===== src/rtl/spi_rom_reader.sv =====
// SPI mode-0 master that fetches one byte from an address-indexed SPI ROM slave.
// A frame sends an 8-bit address MSB first and then clocks 8 more SCLK periods.
// The byte returned on MISO during those 8 periods is captured into rd_data.
// All pin outputs come straight from flops, so they cannot glitch.
module spi_rom_reader #(
    parameter int CLK_DIV = 4
) (
    input  logic       clk,
    input  logic       rst,
    input  logic       start,
    input  logic [7:0] addr,
    output logic       busy,
    output logic       done,
    output logic [7:0] rd_data,
    output logic       sclk,
    output logic       cs_n,
    output logic       mosi,
    input  logic       miso
);

    localparam int               DIV_W    = $clog2(CLK_DIV) + 1;
    localparam logic [DIV_W-1:0] DIV_LAST = DIV_W'(CLK_DIV - 1);

    typedef enum logic [2:0] {
        StIdle,
        StSetup,
        StShift,
        StHold,
        StFinish
    } state_t;

    state_t           state;
    logic [DIV_W-1:0] div_cnt;
    logic [3:0]       bit_cnt;
    logic [7:0]       tx_sr;
    logic [7:0]       rx_sr;

    // Frame sequencer: every output is assigned here, so each pin is a plain flop.
    always_ff @(posedge clk) begin
        if (rst) begin
            state   <= StIdle;
            div_cnt <= '0;
            bit_cnt <= '0;
            tx_sr   <= '0;
            rx_sr   <= '0;
            busy    <= 1'b0;
            done    <= 1'b0;
            rd_data <= 8'h00;
            sclk    <= 1'b0;
            cs_n    <= 1'b1;
            mosi    <= 1'b0;
        end else begin
            done <= 1'b0;
            unique case (state)
                StIdle: begin
                    if (start) begin
                        tx_sr   <= addr;
                        mosi    <= addr[7];
                        cs_n    <= 1'b0;
                        busy    <= 1'b1;
                        div_cnt <= '0;
                        bit_cnt <= '0;
                        state   <= StSetup;
                    end
                end

                StSetup: begin
                    if (div_cnt == DIV_LAST) begin
                        div_cnt <= '0;
                        sclk    <= 1'b1;
                        state   <= StShift;
                    end else begin
                        div_cnt <= div_cnt + 1'b1;
                    end
                end

                StShift: begin
                    if (div_cnt != DIV_LAST) begin
                        div_cnt <= div_cnt + 1'b1;
                    end else begin
                        div_cnt <= '0;
                        if (sclk) begin
                            // End of high phase: sample MISO, then present the next MOSI bit.
                            // Zeros shift in behind the address, so bits 8-15 drive 0.
                            sclk  <= 1'b0;
                            tx_sr <= {tx_sr[6:0], 1'b0};
                            mosi  <= tx_sr[6];
                            if (bit_cnt[3]) begin
                                rx_sr <= {rx_sr[6:0], miso};
                            end
                        end else if (bit_cnt == 4'd15) begin
                            state <= StHold;
                        end else begin
                            sclk    <= 1'b1;
                            bit_cnt <= bit_cnt + 1'b1;
                        end
                    end
                end

                StHold: begin
                    if (div_cnt == DIV_LAST) begin
                        div_cnt <= '0;
                        cs_n    <= 1'b1;
                        busy    <= 1'b0;
                        done    <= 1'b1;
                        rd_data <= rx_sr;
                        state   <= StFinish;
                    end else begin
                        div_cnt <= div_cnt + 1'b1;
                    end
                end

                // One dead cycle with cs_n high; start is ignored here.
                StFinish: begin
                    state <= StIdle;
                end

                default: begin
                    state <= StIdle;
                end
            endcase
        end
    end

endmodule


===== config.mk =====
export PLATFORM = asap7
export DESIGN_NAME = spi_rom_reader
export DESIGN_NICKNAME = d
export VERILOG_FILES = /design/src/rtl/spi_rom_reader.sv
export SDC_FILE = /design/constraint.sdc
export NUM_CORES = 1
export LEC_CHECK = 0
export BUFFER_PORTS_ARGS = -buffer_cell BUFx4_ASAP7_75t_R
export CORE_MARGIN = 3
export CORE_UTILIZATION = 57
export CORNER = TC
export CTS_BUF_LIST = BUFx8_ASAP7_75t_R
export DETAILED_ROUTE_END_ITERATION = 8
export HOLD_SLACK_MARGIN = 8.0
export PLACE_DENSITY = 0.92
export SLEW_MARGIN = 10
export SYNTH_ARGS = -nofsm -noshare
export SYNTH_HDL_FRONTEND = slang
export SYNTH_SLANG_ARGS = --single-unit

===== constraint.sdc =====
# times in ps, capacitances in fF
create_clock -name clk -period 700 [get_ports clk]
set_input_delay 35 -clock clk [delete_from_list [all_inputs] [get_ports clk]]
set_output_delay 35 -clock clk [all_outputs]
set_load 1 [all_outputs]

# == After elaboration in Yosys (flattened, before gate mapping) ==
# Index checks and enable logic that the tools add are counted.
# classes
addsub,2
eq_ne,14
muxes,35
bitwise_logic,2
n_reduce_logical,15
# op_table
cell,count
$mux 3,9
$mux 7,3
$mux 4,4
$ne 2x2->1 const B,8
$pmux 7 s2,1
$pmux 3 s4,1
$mux 1,11
$eq 3x2->1 const B,3
$pmux 3 s3,1
$pmux 1 s2,4
$pmux 4 s2,1
$reduce_and 4->1,2
$reduce_and 3->1,2
$reduce_and 6->1,1
$reduce_bool 2->1,3
$reduce_and 5->1,1
$add 4x1->4 const B,1
$eq 4x4->1 const B,1
$reduce_and 2->1,2
$reduce_or 2->1,2
$add 3x1->3 const B,1
$eq 3x1->1 const B,1
$logic_not 3->1,1
$ne 3x2->1 const B,1
other kinds (2),3
# totals
ff_bits,38
in_bits,12
out_inout_bits,13
wordCells,79

# == Logic depth before layout (Yosys ltp) ==
# logic_depth
ltp_word,5
mapped_depth,8
depth_no_buf,5

# == Worst setup path after synthesis ==
# No wires, ideal clock.
# synth_path
kind,flip-flop to flip-flop
startpoint,register state[2]
endpoint,register tx_sr[5]
setup_time_ps,20.1
arrival_ps,259.5
required_time_ps,679.9
path_slack_ps,420.4
stages_incl_launch_ff,8
n_path_buf,2
period_less_slack_ps,279.6
cell_sequence,DFFHQNx1 -> INVx2 -> OR5x1 -> AO22x2 -> BUFx6f -> BUFx12f -> NAND2x1 -> OA211x2
# synth_via
elab_chain_len,3
elab_cells_between_ends,8
cone_classes,eq/ne: 4; mux: 1; reduce/logical: 3
# synth_rtl
item,line_no,source
start: declaration,32,state_t state;
start signal: assignment,41,state <= StIdle;
start signal: assignment,63,state <= StSetup;
start signal: assignment,71,state <= StShift;
$eq 3x2->1 / $logic_not 3->1 (equally long branches),54,unique case (state)
$ne 2x2->1 (no source line) / $reduce_bool 2->1 (equally long branches),n/a,
$reduce_and 4->1 (no source line),n/a,
end signal: assignment,57,tx_sr <= addr;
end signal: assignment,86,"tx_sr <= {tx_sr[6:0], 1'b0};"
end: declaration,35,logic [7:0] tx_sr;
# Several ways; a longest one is shown, not always the timed one.
# A chain may end at the register's enable or synchronous reset.

# == Worst setup path in the final report ==
# layout_path
startpoint,register state[0]
endpoint,register rd_data[1]
# layout_via
elab_chain_len,2
# layout_rtl
item,line_no,source
$eq 3x2->1,54,
$reduce_and 2->1 (no source line),n/a,
end signal: assignment,106,rd_data <= rx_sr;
end: declaration,14,"output logic [7:0] rd_data,"
# Every way passes these cells.

==> results.tsv <==
stage	metric	value	unit
synth	ys async rst share	0	
pwr	LEAKAGE	28.1	nW
global_routing	Global Route Usage Sum	0.0340	
clocking	CTS max path bufs	2	
job	maxcap violations	0	
synth	ys flop type	DFFHQNx1	
clocking	post_cts resized	0	
sta	max-slew violation count	0	
sta	final hold violations	0	
finish	antenna cells	0	
synth	XOR/XNOR share of the synthesized area	0.0123	
worst_setup_path	delay of the slowest critical-path stage	87	ps
synth	Cells after Synth	205	
sta	period utilisation layout	0.424	
clocking	Post-CTS Hold Buffers	0	
finish	final net count	236	
clocking	setup bufs post-CTS	0	
finish	share of cells above drive strength 1	0.351	
finish	synth-to-layout area growth	14.0	%
run_status	status	complete, no violations	
routing	initial DRC count	54	
synth	compound-cell area share of the yosys netlist	0.193	
sta	post-route setup TNS	0	ps
clocking	Root Buffer	BUFx8	
worst_setup_path	cell mode on critical path	AND3x1	
clocking	Worst-path clk slew	16	ps
synth	Synth Area per Inst	0.127	um2
synth	syn_nets	217	
sta	RSZ-0062 raised after global routing	false	
global_routing	total gr overflow	0	
floorplanning	Die Height	12.8	um
sta	post-layout min period	297	ps
synth	Seq/Total Area, Yosys	0.425	
clocking	CTS H-tree lvls	2	
sta	Worst Tran Pin Value	173	ps
global_routing	GRT M2 Usage	0.0775	
synth	Ys Warns	1	
routing	Post-DRT Antenna Nets	0	
worst_setup_path	crit-path cells	INVx1 -> AND3x1 -> AND3x1 -> NAND2x1 -> OA211x2	
routing	DRC viols	0	
routing	drt wl/cell	1.66	um
floorplanning	Die ar.	163	um2
min_path	Hold Path Cell Cnt	2	
sta	max frequency	3370	MHz
min_path	worst min path class	input port to register	
sta	# setup viols final	0	
pwr	power density over the cells	4230	nW/um2
global_routing	largest net degree at the start of global routing	32	
worst_setup_path	Worst EP arrival	340	ps
worst_setup_path	crit-path max FO	19	
worst_setup_path	FF-to-FF setup slack	403	ps
floorplanning	initial core utilization	0.601	
global_routing	vias in the first global route	1500	
worst_setup_path	Worst EP required	743	ps
floorplanning	# IOs	25	
clocking	Worst-Skew Late Latency	48	ps
global_routing	M3 Resource Use GR	0.0584	
floorplanning	Die Wd	12.8	um
routing	DRT Wirelength	452	um
worst_setup_path	Startpoint Class	register	
clocking	CTS tree	built	
synth	post-synthesis simple-gate area fraction	0.263	
worst_setup_path	Worst Setup Path Type	register to register	
pwr	peak supply drop	1310	uV
synth	register bit total from synthesis	38	
floorplanning	FP Rows	24	
placement	GP Congestion	0.495	
sta	Fin Clk Skew	2.42	ps
routing	drt first pass iters	4	
global_routing	grt M4 use	0.0169	
placement	hpwl dp	335	um
worst_setup_path	Slowest-stage cell, CP	AND3x1	
pwr	total chip power	0.126	mW
global_routing	first-pass GRT wire length	728	um
synth	Yosys cell types	31	
clocking	Sink Count	38	
routing	Via density	6.19	
synth	Synth Cell Area	26.1	um2
worst_setup_path	R2R depth	5	
routing	detailed-route via count	1691	
synth	adder-cell area share of the yosys netlist	0	
floorplanning	floorplan core area	43.4	um2
sta	Max-slew headroom	0.459	
clocking	CTS buffer count	5	
global_routing	GR peak layer	M2	
placement	I/O Buffers	24	
worst_setup_path	Worst setup EP type	register	
synth	largest family of logic cells by synthesized area	simple AND/OR/NAND/NOR gates	
## sequential cells by signal, indices dropped and copies added (netlist names), 3 cells and up
register	flops
bit_cnt	4
div_cnt	3
rd_data	8
rx_sr	8
state	3
tx_sr	7
## cell type report
| type | count | area (um2) |
|---|---|---|
| clock buffer | 5 | 0.875 |
| fill | 211 | 13.6 |
| clock inverter | 3 | 0.160 |
| inverter | 35 | 1.57 |
| sequential | 38 | 11.1 |
| multi-input combinational | 120 | 12.2 |
| timing repair buffer | 24 | 2.45 |
| tap | 48 | 1.40 |
## metal layers
layer	routed length, um	vias up
M7	0	-
M6	0	0
M5	20	0
M4	46	17
M3	197	88
M2	188	865
M1	-	721
## synthesized netlist by cell type, drive strengths merged, types with 2 or more instances
| cell | number | area, um2 |
|---|---|---|
| AND2 | 10 | 0.875 |
| BUF | 12 | 1.22 |
| OR2 | 2 | 0.175 |
| OA21 | 3 | 0.306 |
| NOR2 | 10 | 0.875 |
| XNOR2 | 2 | 0.321 |
| OR5 | 2 | 0.233 |
| AND4 | 3 | 0.306 |
| AO21 | 8 | 0.700 |
| OR4 | 5 | 0.510 |
| AND3 | 6 | 0.642 |
| OA211 | 27 | 3.15 |
| INV | 35 | 1.57 |
| OR3 | 5 | 0.437 |
| NAND2 | 29 | 2.54 |
| DFFHQN | 38 | 11.1 |
## cell usage in the layout (no fill, tap or decap), drive strengths merged
| cell type | synthesis | layout |
|---|---|---|
| NAND2 | 29 | 29 |
| AND3 | 6 | 6 |
| AOI22 | 1 | 1 |
| OR3 | 5 | 5 |
| OA211 | 27 | 27 |
| OA21 | 3 | 3 |
| AO32 | 1 | 1 |
| AND4 | 3 | 3 |
| AOI21 | 1 | 1 |
| XNOR2 | 2 | 2 |
| AO21 | 8 | 8 |
| OR2 | 2 | 2 |
| NAND3 | 1 | 1 |
| OA222 | 1 | 1 |
| NOR2 | 10 | 10 |
| AO22 | 1 | 1 |
| AOI211 | 1 | 1 |
| AND5 | 1 | 1 |
| INV | 35 | 38 |
| OR4 | 5 | 5 |
| AND2 | 10 | 10 |
| OR5 | 2 | 2 |
| BUF | 12 | 29 |
| DFFHQN | 38 | 38 |
## cell families (layout without fill, tap and decap cells)
group | after synthesis | in the layout
buffers and inverters | 47 | 67
flip-flops | 38 | 38
XOR/XNOR | 2 | 2
AND/OR/NAND/NOR | 74 | 74
AO/OA/AOI/OAI | 44 | 44
## power breakdown
part / internal, mW / leakage [nW] / switching, mW
sequential: 0.0667 / 8.40 / 0.00156
combinational: 0.00601 / 18.4 / 0.00483
clock: 0.0254 / 1.32 / 0.0213
total: 0.0981 / 28.1 / 0.0277
## path summary, 6_finish.rpt
| kind | from | end |
|---|---|---|
| setup / recovery | state[0]$_SDFFE_PP0P_ | rd_data[1]$_SDFFE_PP0P_ |
| hold / removal | rst | div_cnt[0]$_SDFFE_PP0P_ |
| setup reg to reg | state[0]$_SDFFE_PP0P_ | rd_data[1]$_SDFFE_PP0P_ |
| hold reg to reg | div_cnt[0]$_SDFFE_PP0P_ | div_cnt[0]$_SDFFE_PP0P_ |
## worst max-delay path: cells and delay by family (launching register included)
kind | cells | cell delay (ps)
compound gates | 1 | 41
buf+inv | 1 | 29
flops | 1 | 77
simple gates | 3 | 142
## stage by stage
| step | setup slack [ps] | hold WS, ps | cell area (um2) | cells | util |
|---|---|---|---|---|---|
| final | 403 | 8.59 | 29.8 | 273 | 0.686 |
| after global routing | 393 | 10.1 | 29.8 | 273 | 0.686 |
| after CTS | 404 | 9.20 | 29.8 | 273 | 0.686 |
| after detailed placement | 404 | 61.3 | 28.7 | 265 | 0.662 |
| after global placement | 410 | 61.5 | 28.7 | 265 | 0.662 |
| after floorplan | 420 | 30.7 | 26.1 | 205 | - |
(Power assumes the default switching activity.)
